**src/rtl/mem_bridge_pkg.sv**
```systemverilog
// rtl/mem_bridge_pkg.sv - shared types and constants for the mem_bridge SRAM controller
package mem_bridge_pkg;

  typedef enum logic [1:0] {
    IDLE   = 2'd0,
    ACCESS = 2'd1,
    DONE   = 2'd2
  } state_t;

  localparam logic PORT_INST = 1'b0;
  localparam logic PORT_DATA = 1'b1;

  localparam int WAIT_STATES_MAX = 7;

endpackage

```
**src/rtl/mem_bridge_if.sv**
```systemverilog
// rtl/mem_bridge_if.sv - core fetch/data ports and SRAM pins of mem_bridge
interface mem_bridge_if #(
  parameter int ADDR_W = 20
);
  logic              inst_ce_i;
  logic [31:0]       inst_addr_i;
  logic [31:0]       inst_data_o;
  logic              inst_ready_o;

  logic              data_ce_i;
  logic              data_we_i;
  logic [3:0]        data_sel_i;
  logic [31:0]       data_addr_i;
  logic [31:0]       data_data_i;
  logic [31:0]       data_data_o;
  logic              data_ready_o;

  logic              stall_o;

  logic [ADDR_W-1:0] sram_addr_o;
  logic [31:0]       sram_data_o;
  logic [31:0]       sram_data_i;
  logic              sram_ce_n_o;
  logic              sram_oe_n_o;
  logic              sram_we_n_o;
  logic [3:0]        sram_be_n_o;

  // master: the core plus the SRAM device; slave: the bridge itself
  modport master (
    output inst_ce_i, inst_addr_i,
    output data_ce_i, data_we_i, data_sel_i, data_addr_i, data_data_i,
    input  inst_data_o, inst_ready_o, data_data_o, data_ready_o, stall_o,
    input  sram_addr_o, sram_data_o, sram_ce_n_o, sram_oe_n_o, sram_we_n_o, sram_be_n_o,
    output sram_data_i
  );

  modport slave (
    input  inst_ce_i, inst_addr_i,
    input  data_ce_i, data_we_i, data_sel_i, data_addr_i, data_data_i,
    output inst_data_o, inst_ready_o, data_data_o, data_ready_o, stall_o,
    output sram_addr_o, sram_data_o, sram_ce_n_o, sram_oe_n_o, sram_we_n_o, sram_be_n_o,
    input  sram_data_i
  );

endinterface

```
**src/rtl/mem_bridge_ibuf.sv**
```systemverilog
// rtl/mem_bridge_ibuf.sv - one-entry instruction buffer (valid, word tag, data) for mem_bridge
module mem_bridge_ibuf #(
  parameter int ADDR_W = 20
) (
  input  logic              clk,
  input  logic              rst,
  input  logic [ADDR_W-1:0] lookup_addr,
  output logic              hit,
  output logic [31:0]       data,
  input  logic              fill,
  input  logic [ADDR_W-1:0] fill_addr,
  input  logic [31:0]       fill_data,
  input  logic              inval,
  input  logic [ADDR_W-1:0] inval_addr
);
  logic              valid;
  logic [ADDR_W-1:0] tag;
  logic [31:0]       word;

  assign hit  = valid && (tag == lookup_addr);
  assign data = word;

  always_ff @(posedge clk) begin
    if (rst) begin
      valid <= 1'b0;
      tag   <= '0;
      word  <= '0;
    end else if (fill) begin
      valid <= 1'b1;
      tag   <= fill_addr;
      word  <= fill_data;
    end else if (inval && (inval_addr == tag)) begin
      valid <= 1'b0;
    end
  end

endmodule

```
**src/rtl/mem_bridge.sv**
```systemverilog
// rtl/mem_bridge.sv - fetch/data arbiter onto one async SRAM; MEM_BRIDGE_INST_BUF_EN adds an instruction buffer
module mem_bridge
  import mem_bridge_pkg::*;
#(
  parameter int WAIT_STATES = 1,
  parameter int ADDR_W      = 20
) (
  input  logic        clk,
  input  logic        rst,
  mem_bridge_if.slave bus
);
  localparam int         WAIT_EFF = (WAIT_STATES > WAIT_STATES_MAX) ? WAIT_STATES_MAX : WAIT_STATES;
  localparam logic [2:0] WAIT_CNT = 3'(WAIT_EFF);

  state_t            state, state_nx;
  logic [2:0]        cnt;
  logic              port, sel_port;
  logic              we_lat, we_nx;
  logic              start, hit_take;
  logic              last_access;
  logic [ADDR_W-1:0] req_addr;
  logic              ibuf_hit;
  logic [31:0]       ibuf_data;
  logic              unused_addr_bits;

  assign unused_addr_bits = ^{bus.inst_addr_i[31:ADDR_W+2], bus.inst_addr_i[1:0],
                              bus.data_addr_i[31:ADDR_W+2], bus.data_addr_i[1:0]};

  assign bus.stall_o = (bus.inst_ce_i & ~bus.inst_ready_o) | (bus.data_ce_i & ~bus.data_ready_o);

  assign last_access = (state == ACCESS) && (cnt == 3'd0);
  assign req_addr    = (sel_port == PORT_DATA) ? bus.data_addr_i[ADDR_W+1:2]
                                               : bus.inst_addr_i[ADDR_W+1:2];
  assign we_nx       = start ? ((sel_port == PORT_DATA) && bus.data_we_i) : we_lat;

`ifdef MEM_BRIDGE_INST_BUF_EN
  mem_bridge_ibuf #(.ADDR_W(ADDR_W)) u_ibuf (
    .clk         (clk),
    .rst         (rst),
    .lookup_addr (bus.inst_addr_i[ADDR_W+1:2]),
    .hit         (ibuf_hit),
    .data        (ibuf_data),
    .fill        (last_access && (port == PORT_INST)),
    .fill_addr   (bus.sram_addr_o),
    .fill_data   (bus.sram_data_i),
    .inval       ((state == DONE) && (port == PORT_DATA) && we_lat),
    .inval_addr  (bus.sram_addr_o)
  );
`else
  assign ibuf_hit  = 1'b0;
  assign ibuf_data = '0;
`endif

  // Data port always wins in IDLE; a buffered fetch skips ACCESS entirely
  always_comb begin
    state_nx = state;
    start    = 1'b0;
    hit_take = 1'b0;
    sel_port = PORT_INST;
    case (state)
      IDLE: begin
        if (bus.data_ce_i) begin
          sel_port = PORT_DATA;
          start    = 1'b1;
          state_nx = ACCESS;
        end else if (bus.inst_ce_i && ibuf_hit) begin
          hit_take = 1'b1;
          state_nx = DONE;
        end else if (bus.inst_ce_i) begin
          start    = 1'b1;
          state_nx = ACCESS;
        end
      end
      ACCESS:  if (cnt == 3'd0) state_nx = DONE;
      DONE:    state_nx = IDLE;
      default: state_nx = IDLE;
    endcase
  end

  always_ff @(posedge clk) begin
    if (rst) begin
      state            <= IDLE;
      cnt              <= 3'd0;
      port             <= PORT_INST;
      we_lat           <= 1'b0;
      bus.sram_ce_n_o  <= 1'b1;
      bus.sram_oe_n_o  <= 1'b1;
      bus.sram_we_n_o  <= 1'b1;
      bus.sram_be_n_o  <= 4'hF;
      bus.sram_addr_o  <= '0;
      bus.sram_data_o  <= '0;
      bus.inst_ready_o <= 1'b0;
      bus.data_ready_o <= 1'b0;
      bus.inst_data_o  <= '0;
      bus.data_data_o  <= '0;
    end else begin
      state            <= state_nx;
      we_lat           <= we_nx;
      bus.inst_ready_o <= 1'b0;
      bus.data_ready_o <= 1'b0;
      // Strobes are registered from the next state so they line up with ACCESS
      bus.sram_ce_n_o  <= !(state_nx == ACCESS);
      bus.sram_oe_n_o  <= !((state_nx == ACCESS) && !we_nx);
      bus.sram_we_n_o  <= !((state_nx == ACCESS) && we_nx);

      if (start) begin
        cnt             <= WAIT_CNT;
        port            <= sel_port;
        bus.sram_addr_o <= req_addr;
        bus.sram_be_n_o <= (sel_port == PORT_DATA) ? ~bus.data_sel_i : 4'b0000;
        if (sel_port == PORT_DATA) bus.sram_data_o <= bus.data_data_i;
      end else if ((state == ACCESS) && (cnt != 3'd0)) begin
        cnt <= cnt - 3'd1;
      end

      if (last_access) begin
        if (port == PORT_DATA) begin
          bus.data_ready_o <= 1'b1;
          if (!we_lat) bus.data_data_o <= bus.sram_data_i;
        end else begin
          bus.inst_ready_o <= 1'b1;
          bus.inst_data_o  <= bus.sram_data_i;
        end
      end

      if (hit_take) begin
        port             <= PORT_INST;
        bus.inst_ready_o <= 1'b1;
        bus.inst_data_o  <= ibuf_data;
      end
    end
  end

endmodule

```
**src/flat_wrapper.sv**
```systemverilog
// flat-port wrapper written by rule: the top's interface ports become plain ports
module mem_bridge_flat import mem_bridge_pkg::*;
#(
  parameter int WAIT_STATES = 1,
  parameter int ADDR_W      = 20
)
  (clk, rst, bus_inst_ce_i, bus_inst_addr_i, bus_data_ce_i, bus_data_we_i, bus_data_sel_i, bus_data_addr_i, bus_data_data_i, bus_inst_data_o, bus_inst_ready_o, bus_data_data_o, bus_data_ready_o, bus_stall_o, bus_sram_addr_o, bus_sram_data_o, bus_sram_ce_n_o, bus_sram_oe_n_o, bus_sram_we_n_o, bus_sram_be_n_o, bus_sram_data_i);
  mem_bridge_if #(.ADDR_W(ADDR_W)) bus_i ();
  input  logic clk;
  input  logic rst;
  input wire logic [$bits(bus_i.inst_ce_i)-1:0] bus_inst_ce_i;
  input wire logic [$bits(bus_i.inst_addr_i)-1:0] bus_inst_addr_i;
  input wire logic [$bits(bus_i.data_ce_i)-1:0] bus_data_ce_i;
  input wire logic [$bits(bus_i.data_we_i)-1:0] bus_data_we_i;
  input wire logic [$bits(bus_i.data_sel_i)-1:0] bus_data_sel_i;
  input wire logic [$bits(bus_i.data_addr_i)-1:0] bus_data_addr_i;
  input wire logic [$bits(bus_i.data_data_i)-1:0] bus_data_data_i;
  output wire logic [$bits(bus_i.inst_data_o)-1:0] bus_inst_data_o;
  output wire logic [$bits(bus_i.inst_ready_o)-1:0] bus_inst_ready_o;
  output wire logic [$bits(bus_i.data_data_o)-1:0] bus_data_data_o;
  output wire logic [$bits(bus_i.data_ready_o)-1:0] bus_data_ready_o;
  output wire logic [$bits(bus_i.stall_o)-1:0] bus_stall_o;
  output wire logic [$bits(bus_i.sram_addr_o)-1:0] bus_sram_addr_o;
  output wire logic [$bits(bus_i.sram_data_o)-1:0] bus_sram_data_o;
  output wire logic [$bits(bus_i.sram_ce_n_o)-1:0] bus_sram_ce_n_o;
  output wire logic [$bits(bus_i.sram_oe_n_o)-1:0] bus_sram_oe_n_o;
  output wire logic [$bits(bus_i.sram_we_n_o)-1:0] bus_sram_we_n_o;
  output wire logic [$bits(bus_i.sram_be_n_o)-1:0] bus_sram_be_n_o;
  input wire logic [$bits(bus_i.sram_data_i)-1:0] bus_sram_data_i;
  assign bus_i.inst_ce_i = bus_inst_ce_i;
  assign bus_i.inst_addr_i = bus_inst_addr_i;
  assign bus_i.data_ce_i = bus_data_ce_i;
  assign bus_i.data_we_i = bus_data_we_i;
  assign bus_i.data_sel_i = bus_data_sel_i;
  assign bus_i.data_addr_i = bus_data_addr_i;
  assign bus_i.data_data_i = bus_data_data_i;
  assign bus_inst_data_o = bus_i.inst_data_o;
  assign bus_inst_ready_o = bus_i.inst_ready_o;
  assign bus_data_data_o = bus_i.data_data_o;
  assign bus_data_ready_o = bus_i.data_ready_o;
  assign bus_stall_o = bus_i.stall_o;
  assign bus_sram_addr_o = bus_i.sram_addr_o;
  assign bus_sram_data_o = bus_i.sram_data_o;
  assign bus_sram_ce_n_o = bus_i.sram_ce_n_o;
  assign bus_sram_oe_n_o = bus_i.sram_oe_n_o;
  assign bus_sram_we_n_o = bus_i.sram_we_n_o;
  assign bus_sram_be_n_o = bus_i.sram_be_n_o;
  assign bus_i.sram_data_i = bus_sram_data_i;
  mem_bridge #(.WAIT_STATES(WAIT_STATES), .ADDR_W(ADDR_W)) u_core (.clk(clk), .rst(rst), .bus(bus_i));
endmodule
```
**config.mk**
```make
export PLATFORM = asap7
export DESIGN_NAME = mem_bridge_flat
export DESIGN_NICKNAME = d
export VERILOG_FILES = /design/src/rtl/mem_bridge_pkg.sv /design/src/rtl/mem_bridge_if.sv /design/src/rtl/mem_bridge_ibuf.sv /design/src/rtl/mem_bridge.sv /design/src/flat_wrapper.sv
export SDC_FILE = /design/constraint.sdc
export NUM_CORES = 1
export LEC_CHECK = 0
export ABC_AREA = 1
export BUFFER_PORTS_ARGS = -buffer_cell BUFx2_ASAP7_75t_R
export CAP_MARGIN = 40
export CORE_MARGIN = 1.2
export CORE_UTILIZATION = 50
export CORNER = TC
export DETAILED_ROUTE_END_ITERATION = 12
export GPL_TIMING_DRIVEN = 0
export PLACE_DENSITY = 0.78
export SLEW_MARGIN = 20
export SYNTH_ARGS = -nofsm -noshare
export SYNTH_HDL_FRONTEND = slang
export SYNTH_SLANG_ARGS = --single-unit
```
**constraint.sdc**
```tcl
# times in ps, capacitances in fF
create_clock -name clk -period 260 [get_ports clk]
set_input_delay 52 -clock clk [delete_from_list [all_inputs] [get_ports clk]]
set_output_delay 52 -clock clk [all_outputs]
set_load 10 [all_outputs]
```
Yosys cells after proc, flatten, opt, wreduce, memory -nomap -nowiden:

Cells that the tools add are included.
W data, S select, Z words.

* equality and inequality tests: 2
* magnitude comparators: 0
* shift-type cells: 0
* $add $sub $neg: 1
* bitwise gates (word level): 9
* div/mod/pow operators: 0
* multiplexer cells: 16
* reduce and logical (&&, ||, !) cells: 18
* multiply operators: 0

Operators with widths (number)
* $mux W20: 1
* $mux W1: 10
* $mux W2: 3
* $logic_and A1 B1 Y1: 5
* $not A1 Y1: 5
* $eq A2 B1 Y1 const B: 2
* $logic_not A1 Y1: 4
* $mux W4: 1
* $not A4 Y4: 1
* $pmux W2 S2: 1
* $reduce_and A2 Y1: 2
* $reduce_or A2 Y1: 2
* $logic_not A3 Y1: 1
* $reduce_and A3 Y1: 1
* $reduce_bool A3 Y1: 1
* $sub A3 B1 Y3 const B: 1
* $and A1 B1 Y1: 2
* $logic_not A2 Y1: 1
* $reduce_bool A2 Y1: 1
* $or A1 B1 Y1: 1

* memory bits (read-only): 0
* bits of input ports: 137
* memories kept: 0
* flip-flop bits (word level): 132
* word-level logic and storage cells: 61
* output and inout bits: 126
* bits in latches: 0
* memory bits (writable): 0

Longest topological paths before layout:

Gate-level depths: netlist of run 1.

* depth in word-level cells: 7
* mapped depth: 8
* depth with buffers taken out: 6

Least setup slack after synthesis of run 1:

No wires, ideal clock.

* kind: reg2reg
* from: reg u_core.cnt[0]
* to: reg u_core.bus.inst_data_o[10] (netlist name)
* required time: 238.5 ps
* stages on the path, launching flop included: 8
* path buffers: 2
* path slack: 30.8 ps
* arrival: 207.7 ps
* library setup time: 21.5 ps
* clock period less this slack: 229.2 ps
* path through: DFFHQNx1 > NAND2x2 > NOR2x1 > NAND2x2 > BUFx12f > BUFx12f > OAI21x1 > AOI21x1

* cells in the longest elaborated chain, start to end: 3

Ends and longest elaborated chain
* from (decl): RTL line mem_bridge.sv:16 `logic [2:0] cnt;`
* from (signal assigned): RTL line mem_bridge.sv:113 `cnt <= cnt - 3'd1;`
* $logic_not A3 Y1: RTL line mem_bridge.sv:31 `assign last_access = (state == ACCESS) && (cnt == 3'd0);`
* $logic_and A1 B1 Y1: RTL line mem_bridge.sv:31
* $reduce_and A2 Y1 (no line)

No other way between the ends.
A chain may end at the register's enable or synchronous reset.

Worst setup path in the final report of run 1:

* from: reg u_core.bus.data_ready_o (netlist name)
* to: out bus_stall_o

* cells in the longest elaborated chain, start to end: 3

Ends and longest elaborated chain
* $not A1 Y1: RTL line mem_bridge.sv:29 `assign bus.stall_o = (bus.inst_ce_i & ~bus.inst_ready_o) | (bus.data_ce_i & ~bus.data_ready_o);`
* $and A1 B1 Y1: RTL line mem_bridge.sv:29
* $or A1 B1 Y1: RTL line mem_bridge.sv:29
* to (decl): RTL line flat_wrapper.sv:22 `output wire logic [$bits(bus_i.stall_o)-1:0] bus_stall_o;`

No other way between the ends.

==> impl_metrics.yaml, run 1 <==
synth:
  ys_warn_count: 1
  yosys.area.top_type: "DFFHQNx1"
  synthCells: 722
  synth_fp_nets: 859
  syn_avg_cell_area_um2: 0.135
  synthDominantCellAreaShare_pct: 39.5
  synthTopCellsByArea: "DFFHQNx1 (39%), OAI21x1 (11%), NAND3x1 (11%), OA21x2 (9.0%), AOI21x1 (8.0%)"
  ys_seq_area_share_pct: 39.5
  mappedNetlistArea_um2: 97.5
  ys_ff_latch: 132
  yosys.cell_types.count: 26
run_status:
  outcome: "finished, final reports clean"
clock_tree:
  cts_tree: "done"
  numCtsBuffers: 17
  root_buffer: "BUFx4"
  post-cts-setup-buffers: 0
  clock_path_buffers: 2
  clk_pin_slew_ps: 14
  clock_sinks: 132
  h-tree-depth: 4
  clock_latency_ps: 82
sta:
  period_share_pct: 98.4
  setup_viol: 0
  final_max_slew_viol_count: 0
  hold_viol_final: 0
  tightestPinTransition_ps: 76.9
  fin_setup_tns_ps: 0
  post-route-min-period_ps: 256
  rsz0062_at_grt: "true"
  clock_skew_ps: 4.41
  fmax_mhz: 3910
  maxSlewHeadroom_pct: 76.0
global_routing:
  grt_pass1_wl_um: 3470
  grt_max_degree: 17
  overflow: 0
  grt_pass1_vias: 7004
  grt_usage_pct: 10.1
die:
  start_util_pct: 51.0
  fp-row-count: 51
  core_um2: 191
  fp.dieW_um: 16.4
  die_h_um: 16.4
  dieArea_um2: 268
  io_pins: 263
worst_setup_path:
  slowest_delay_ps: 61
  cp-end-kind: "primary output"
  critical_path_arrival_ps: 204
  path_class: "reg -> out"
  crit_slowest_cell: "DFFHQNx1"
  startpoint_type: "flip-flop"
  path_max_fanout: 2
  cp-startpoint: "u_core.bus.data_ready_o"
  reg2reg_slack_ps: 11
  r2r_start: "u_core.cnt[1]"
  r2r-end: "u_core.bus.inst_data_o[24]"
  r2r_cells: 6
  crit_chain: "AO22x2 -> BUFx6f"
  cp-endpoint: "bus_stall_o"
  crit_required_ps: 208
placement:
  placement.io_buffers: 237
  gp_congestion: 0.557
  dp.cells: 1061
  hpwl_um: 1700
cells_and_area:
  drive_gt1_share_pct: 49.1
  syn2layout_area_growth_pct: 32.9
  final_common_cell: "BUFx2"
  fillerInstances: 955
  fin_cells: 1164
  num_antenna_cells: 0
  mostFrequentLayoutCells: "BUFx2 (333), DFFHQNx1 (132), INVx1 (131), OAI21x1 (91), OA21x2 (86)"
  nets: 1186
route:
  antenna_left: 0
  wl_per_cell_um: 1.91
  vias: 7295
  post-route-drc-count: 0
  via_per_inst: 6.27
  drt_iter0_markers: 133
  drt_pass1_iterations: 3
  routed_wl_um: 2220
power_and_ir_drop:
  vdd_drop_max_v: 0.00606
  leakagePower_nw: 123
  power_density_nw_per_um2: 15800
  power_mw: 2.05
min_path:
  hp-start: "bus_sram_data_i[8]"
  min_path_cells: 3
  holdCritPathClass: "in -> reg"
job:
  maxCapViolCount: 0
critical path: cells and delay by family (launching register included):
family / cells / cell delay [ps]
AO/OA/AOI/OAI: 1 / 35
buffers and inverters: 1 / 23
flip-flops: 1 / 61
sequential cells by signal, indices dropped and copies added, names as in the netlist:
register                 cells
u_core.bus.data_data_o      32
u_core.bus.data_ready_o      1
u_core.bus.inst_data_o      32
u_core.bus.inst_ready_o      1
u_core.bus.sram_addr_o      20
u_core.bus.sram_be_n_o       4
u_core.bus.sram_ce_n_o       1
u_core.bus.sram_data_o      32
u_core.bus.sram_oe_n_o       1
u_core.bus.sram_we_n_o       1
u_core.cnt                   3
u_core.port                  1
u_core.state                 2
u_core.we_lat                1
per-stage QoR:
| stage | area [um2] | hold slack, ps | worst slack [ps] | utilization [%] |
|---|---|---|---|---|
| 2_1_floorplan | 97.5 | 60.6 | 30.8 | - |
| 3_5_place_dp | 118 | 63.1 | 15.3 | 61.6 |
| 3_3_place_gp | 118 | 62.7 | 16.3 | 61.6 |
| 5_1_grt | 130 | 0.0458 | -0.880 | 67.8 |
| 4_1_cts | 129 | 0.708 | 1.75 | 67.7 |
| 6_report | 130 | 3.67 | 4.04 | 67.8 |
layer usage:
metal  vias to the layer above  GRT usage (%)  wire [um]
M6                           0              0          0
M7                           -              0          0
M4                         106           7.12        356
M3                         478           18.3        957
M5                           0           2.79         82
M2                        3754           21.7        824
M1                        2957              -          -
final cells by class:
class,instances,area (um2),share of cell area [%]
Buffer,55,6.69,5.17
Clock buffer,28,6.14,4.74
Clock inverter,4,0.394,0.304
Inverter,137,6.15,4.75
Multi-Input combinational cell,398,46.1,35.6
Sequential cell,132,38.5,29.7
Tap cell,102,2.97,2.30
Timing Repair Buffer,308,22.5,17.4
cell families after synthesis:
family	Yosys count	share of synthesized area [%]
AND/OR/NAND/NOR	147	18.7
XOR/XNOR	1	0.165
buffers and inverters	192	13.2
flip-flops	132	39.5
AO/OA/AOI/OAI	250	28.5
cells in the mapped netlist:
library cell	number
BUFx12f	10
BUFx3	8
NOR2x1	24
BUFx6f	7
INVx1	131
AO21x1	5
INVx5	1
NAND3x2	1
NAND3x1	64
AO22x1	1
AOI21x1	67
BUFx2	26
OR3x1	1
OAI21x1	91
DFFHQNx1	132
AND3x1	2
NAND2x1	24
XOR2x2	1
AND2x2	23
INVx4	1
BUFx4	1
NOR2x2	3
OA21x2	86
INVx2	4
NAND2x2	5
BUFx4f	3
worst min-delay path by stage:
stage	slack [ps]	endpoint
floorplan	61	u_core.bus.sram_addr_o[6]
global placement	63	u_core.bus.inst_data_o[8]
detailed placement	63	u_core.bus.inst_data_o[17]
CTS	0.7	u_core.bus.data_data_o[8]
global route	0.05	u_core.bus.inst_data_o[8]
finish	4	u_core.bus.data_data_o[8]
report_power, final:
group / internal, mW / switching, mW
clock network: 0.502 / 0.255
logic: 0.204 / 0.399
registers: 0.674 / 0.0155
timing repair:
action,CTS,global route
resized for setup,1,3
gates cloned,0,0
endpoints found under the setup margin,1,1
hold buffers,71,0
pin swaps,0,1
endpoints found under the hold margin,74,0
Power figures use the tool's default switching activity.
==> run 2, diff against run 1 <==
--- a/config.mk
+++ b/config.mk
@@ -8,7 +8,6 @@
 export ABC_AREA = 1
 export BUFFER_PORTS_ARGS = -buffer_cell BUFx2_ASAP7_75t_R
 export CAP_MARGIN = 40
-export CORE_MARGIN = 1.2
 export CORE_UTILIZATION = 50
 export CORNER = TC
 export DETAILED_ROUTE_END_ITERATION = 12
==> impl_metrics.yaml, run 2 (synthesis results as in run 1) <==
route:
  wl_m2_um: 799
  drt_pass1_iterations: 3
  wl_per_cell_um: 1.85
  post-route-drc-count: 0
  antenna_left: 0
  via_per_inst: 6.26
  routed_wl_um: 2160
  drt_iter0_markers: 90
  wl_m4_um: 330
  vias: 7294
  route.m3.wl_um: 960
sta:
  final_max_slew_viol_count: 0
  period_share_pct: 96.2
  fmax_mhz: 4000
  maxSlewHeadroom_pct: 75.8
  post-route-min-period_ps: 250
  tightestPinTransition_ps: 77.3
  setup_viol: 0
  fin_setup_tns_ps: 0
  clock_skew_ps: 5.67
  hold_viol_final: 0
  rsz0062_at_grt: "false"
power_and_ir_drop:
  p_int_mw: 1.32
  power_switching_share_pct: 34.2
  seqPwrFrac_pct: 34.4
  switchingPower_mw: 0.685
  power_density_nw_per_um2: 15500
  comb_power_share_pct: 30.1
  clkPwrFrac_pct: 35.5
  vdd_drop_max_v: 0.00561
  leakagePower_nw: 122
  power_mw: 2.00
placement:
  placement.io_buffers: 237
  gp_congestion: 0.582
  hpwl_um: 1630
cells_and_area:
  drive_gt1_share_pct: 49.1
  syn2layout_area_growth_pct: 32.8
  multi_input_area_um2: 46.1
  fillerInstances: 981
  mostFrequentLayoutCells: "BUFx2 (335), INVx1 (131), DFFHQNx1 (131), OAI21x1 (91), OA21x2 (86)"
  nets: 1187
  reg.largest.list: "u_core.bus.data_data_o: 32 flops, u_core.bus.inst_data_o: 32 flops, u_core.bus.sram_data_o: 32 flops"
  register_area_um2: 38.5
  num_antenna_cells: 0
  final_common_cell: "BUFx2"
die:
  fp.dieW_um: 16.0
  io_pins: 263
  dieArea_um2: 255
  start_util_pct: 50.8
  core_um2: 192
  fp-row-count: 51
  die_h_um: 16.0
job:
  maxCapViolCount: 0
global_routing:
  grt_max_degree: 17
  grtUsagem4_pct: 7.05
  use_m3_pct: 19.2
  grt_pass1_vias: 7051
  grt_use_m2_pct: 22.3
  overflow: 0
  grt_pass1_wl_um: 3500
  grt_busiest_layer: "M2"
  grt_usage_pct: 10.4
clock_tree:
  clock_path_buffers: 2
  clk_pin_slew_ps: 16
  clock_latency_ps: 83
  post-cts-setup-buffers: 0
  h-tree-depth: 4
  clock_sinks: 132
  numCtsBuffers: 17
  cts_tree: "done"
  root_buffer: "BUFx4"
worst_setup_path:
  critical_path_arrival_ps: 198
  path_max_fanout: 2
  cp-end-kind: "primary output"
  startpoint_type: "flip-flop"
  crit_required_ps: 208
  path_class: "reg -> out"
run_status:
  outcome: "finished, final reports clean"
min_path:
  holdCritPathClass: "in -> reg"
## run 2: cell count changes in the layout (fill, tap and decap cells not counted), sizes merged
cell,delta
CKINVDC,+2
BUF,-4
INV,+3
## run 2: area by class of cell
class / instances / area share [%]
Multi-Input combinational cell: 398 / 35.6
Clock buffer: 23 / 3.99
Clock inverter: 9 / 1.00
Inverter: 137 / 4.75
Tap cell: 102 / 2.30
Buffer: 55 / 5.17
Timing Repair Buffer: 309 / 17.4
Sequential cell: 132 / 29.7
## run 2: what timing repair did
action                     4_1_cts  5_1_grt
setup endpoints to repair        0        2
hold buffers                    71        1
hold endpoints to repair        74        2
resized for setup                0        2
## run 2: layer usage
layer / share of wire [%] / up-vias
M1: - / 2959
M2: 37 / 3747
M3: 44 / 493
M4: 15 / 95
M5: 3.1 / 0
M6: 0 / 0
M7: 0 / -
## run 2: per-stage QoR
stage | std cells | worst slack [ps] | instance area [um2] | utilization [%] | hold WS, ps
detailed placement | 1061 | 16.6 | 118 | 61.4 | 63.3
global route | 1165 | 0.249 | 129 | 67.5 | 1.06
floorplan | 722 | 30.8 | 97.5 | - | 60.6
finish | 1165 | 9.85 | 129 | 67.5 | 5.53
CTS | 1164 | 1.08 | 129 | 67.4 | 0.718
global placement | 1061 | 18.0 | 118 | 61.4 | 62.7
## run 2: critical path: stages, from the launching register on
cell      delay, ps
DFFHQNx1         54
AO22x1           30
BUFx3            29
## run 2: final timing paths
check | startpoint | end | slack, ps | cells past startpoint
min reg2reg | u_core.bus.inst_data_o[5] | u_core.bus.inst_data_o[5] | 63 | 3
max | u_core.bus.inst_ready_o | bus_stall_o | 10 | 2
max reg2reg | u_core.cnt[0] | u_core.bus.inst_data_o[29] | 14 | 6
min | bus_inst_addr_i[18] | u_core.bus.sram_addr_o[16] | 6 | 4
## run 2: power groups by stage
stage | Sequential [mW] | Combinational [mW] | Clock, mW
5_1_grt | 0.690 | 0.624 | 0.735
2_1_floorplan | 0.707 | 0.467 | 0
4_1_cts | 0.689 | 0.604 | 0.716
6_report | 0.688 | 0.603 | 0.709
3_5_place_dp | 0.708 | 0.584 | 0
3_3_place_gp | 0.708 | 0.583 | 0
==> run 3, diff against run 2 <==
--- a/config.mk
+++ b/config.mk
@@ -5,14 +5,13 @@
 export SDC_FILE = /design/constraint.sdc
 export NUM_CORES = 1
 export LEC_CHECK = 0
-export ABC_AREA = 1
 export BUFFER_PORTS_ARGS = -buffer_cell BUFx2_ASAP7_75t_R
 export CAP_MARGIN = 40
 export CORE_UTILIZATION = 50
 export CORNER = TC
 export DETAILED_ROUTE_END_ITERATION = 12
 export GPL_TIMING_DRIVEN = 0
-export PLACE_DENSITY = 0.78
+export PLACE_DENSITY = 0.8
 export SLEW_MARGIN = 20
 export SYNTH_ARGS = -nofsm -noshare
 export SYNTH_HDL_FRONTEND = slang
==> impl_metrics.yaml, run 3 <==
synth:
  synth_top_cells_by_count: "INVx1 (138), DFFHQNx1 (132), OA211x2 (97)"
  synth_fp_nets: 759
  synthDominantCellAreaShare_pct: 48.0
  synthTopCellsByArea: "DFFHQNx1 (48%), OA211x2 (14%), INVx1 (7.5%), NAND2x1 (7.1%), OA21x2 (5.3%)"
  async_flop_share_pct: 0
  ys_warn_count: 1
  syn_avg_cell_area_um2: 0.129
  synthCells: 622
  ys_ff_latch: 132
  yosys.area.top_type: "DFFHQNx1"
  ys.flop_type: "DFFHQNx1"
  yosys.cell_types.count: 25
  mappedNetlistArea_um2: 80.2
  ys_seq_area_share_pct: 48.0
  yosysMostFrequentCell: "INVx1"
die:
  fp.dieW_um: 14.7
  dieArea_um2: 215
  io_pins: 263
  fp-row-count: 46
  core_um2: 157
  die_h_um: 14.7
  start_util_pct: 51.1
clock_tree:
  h-tree-depth: 4
  clock_sinks: 132
  clock_path_buffers: 2
  root_buffer: "BUFx4"
  clock_latency_ps: 82
  numCtsBuffers: 17
  clk_pin_slew_ps: 15
  cts_tree: "done"
power_and_ir_drop:
  clkPwrFrac_pct: 34.2
  p_int_mw: 1.32
  leakagePower_nw: 107
  power_density_nw_per_um2: 17500
  comb_power_share_pct: 29.0
  seqPwrFrac_pct: 36.8
  switchingPower_mw: 0.623
  vdd_drop_max_v: 0.00583
  power_switching_share_pct: 32.1
route:
  post-route-drc-count: 0
  routed_wl_um: 1960
  antenna_left: 0
  drt_iter0_markers: 171
  route.m3.wl_um: 873
  wl_m4_um: 316
  drt_pass1_iterations: 4
  wl_m2_um: 681
  vias: 6589
  wl_per_cell_um: 1.86
  via_per_inst: 6.26
  highest_layer: "M5"
worst_setup_path:
  startpoint_type: "flip-flop"
  crit_chain: "BUFx6f -> NAND3x2 -> OR5x1 -> BUFx6f -> BUFx12f -> NAND2x1 -> OA211x2"
  path_max_fanout: 10
  critical_path_arrival_ps: 321
  crit_buf_inv: 3
  crit_required_ps: 328
  path_class: "reg -> reg"
  crit_path_frequent_cell: "BUFx6f"
  crit_slowest_cell: "DFFHQNx1"
  cp-end-kind: "flip-flop"
  slowest_delay_ps: 54
  cp_top_family: "buffers and inverters"
sta:
  fin_setup_tns_ps: 0
  fmax_mhz: 3960
  setup_viol: 0
  post-route-min-period_ps: 253
  period_share_pct: 97.2
  final_max_slew_viol_count: 0
  clock_skew_ps: 4.36
  rsz0062_at_grt: "false"
  tightestPinTransition_ps: 66.3
  hold_viol_final: 0
  maxSlewHeadroom_pct: 79.3
  whs_ps: 4.85
global_routing:
  grt_pass1_wl_um: 3000
  grt_max_degree: 17
  grt_usage_pct: 10.9
  grt_pass1_vias: 6378
  overflow: 0
cells_and_area:
  nets: 1085
  num_antenna_cells: 0
  reg.largest.list: "u_core.bus.data_data_o: 32 flops, u_core.bus.inst_data_o: 32 flops, u_core.bus.sram_data_o: 32 flops"
  fin_area_um2: 111
  finish.utilization_pct: 70.7
  mostFrequentLayoutCells: "BUFx2 (336), INVx1 (138), DFFHQNx1 (131), OA211x2 (97), NAND2x1 (65)"
  drive_gt1_share_pct: 60.7
  fillerInstances: 760
  final_common_cell: "BUFx2"
  syn2layout_area_growth_pct: 38.4
min_path:
  holdCritPathClass: "in -> reg"
job:
  maxCapViolCount: 0
placement:
  placement.io_buffers: 238
  postPlaceCellArea_um2: 100
  gp_congestion: 0.590
  hpwl_um: 1490
run_status:
  outcome: "finished, final reports clean"
==> run 3: final timing paths <==
kind	end	start	depth (start not counted)	slack, ps
worst max-delay path	u_core.bus.data_data_o[26]	u_core.cnt[0]	7	7
worst min-delay path	u_core.bus.inst_data_o[8]	bus_sram_data_i[8]	2	5
worst max register to register	u_core.bus.data_data_o[26]	u_core.cnt[0]	7	7
worst min register to register	u_core.we_lat	u_core.we_lat	3	71
==> run 3: routing by layer <==
layer	global-route usage [%]	up-vias
M3	20.2	503
M2	22.8	3324
M6	0	0
M4	7.18	117
M1	-	2645
M7	0	-
M5	3.43	0
==> run 3: kinds of logic (layout without fill, tap and decap cells) <==
| group | count (synthesis) | count (layout) | synth area share (%) |
|---|---|---|---|
| buffers and inverters | 183 | 521 | 13.1 |
| AO/OA/AOI/OAI | 172 | 172 | 23.7 |
| AND/OR/NAND/NOR | 135 | 135 | 15.2 |
| flip-flops | 132 | 132 | 48.0 |
==> run 3: area by class of cell <==
class	instances	area [um2]	share of cell area, %
buffer	45	4.48	4.03
clock buffer	23	4.97	4.48
clock inverter	8	0.685	0.618
inverter	138	6.04	5.44
multi-input combinational	307	31.2	28.1
sequential	132	38.5	34.7
tap	92	2.68	2.42
timing repair buffer	307	22.4	20.2
==> run 3: power groups by stage <==
stage               combinational, mW  clock (mW)  sequential [mW]
detailed placement              0.544           0            0.733
global placement                0.540           0            0.732
CTS                             0.550       0.668            0.716
global route                    0.584       0.688            0.717
finish                          0.564       0.664            0.715
floorplan                       0.426           0            0.730
==> run 3: per-stage QoR <==
stage          std cells  power [mW]  setup WS, ps
6_report            1052        1.94          7.25
5_1_grt             1052        1.99         0.211
4_1_cts              999        1.93          4.62
3_5_place_dp         952        1.28          2.92
3_3_place_gp         952        1.27          3.64
2_1_floorplan        622        1.16          14.6
==> run 3: what timing repair did <==
action | CTS | global route
endpoints found under the hold margin | 17 | 78
setup buffers | 0 | 1
endpoints found under the setup margin | 0 | 49
gates resized for setup | 0 | 2
hold buffers | 16 | 52
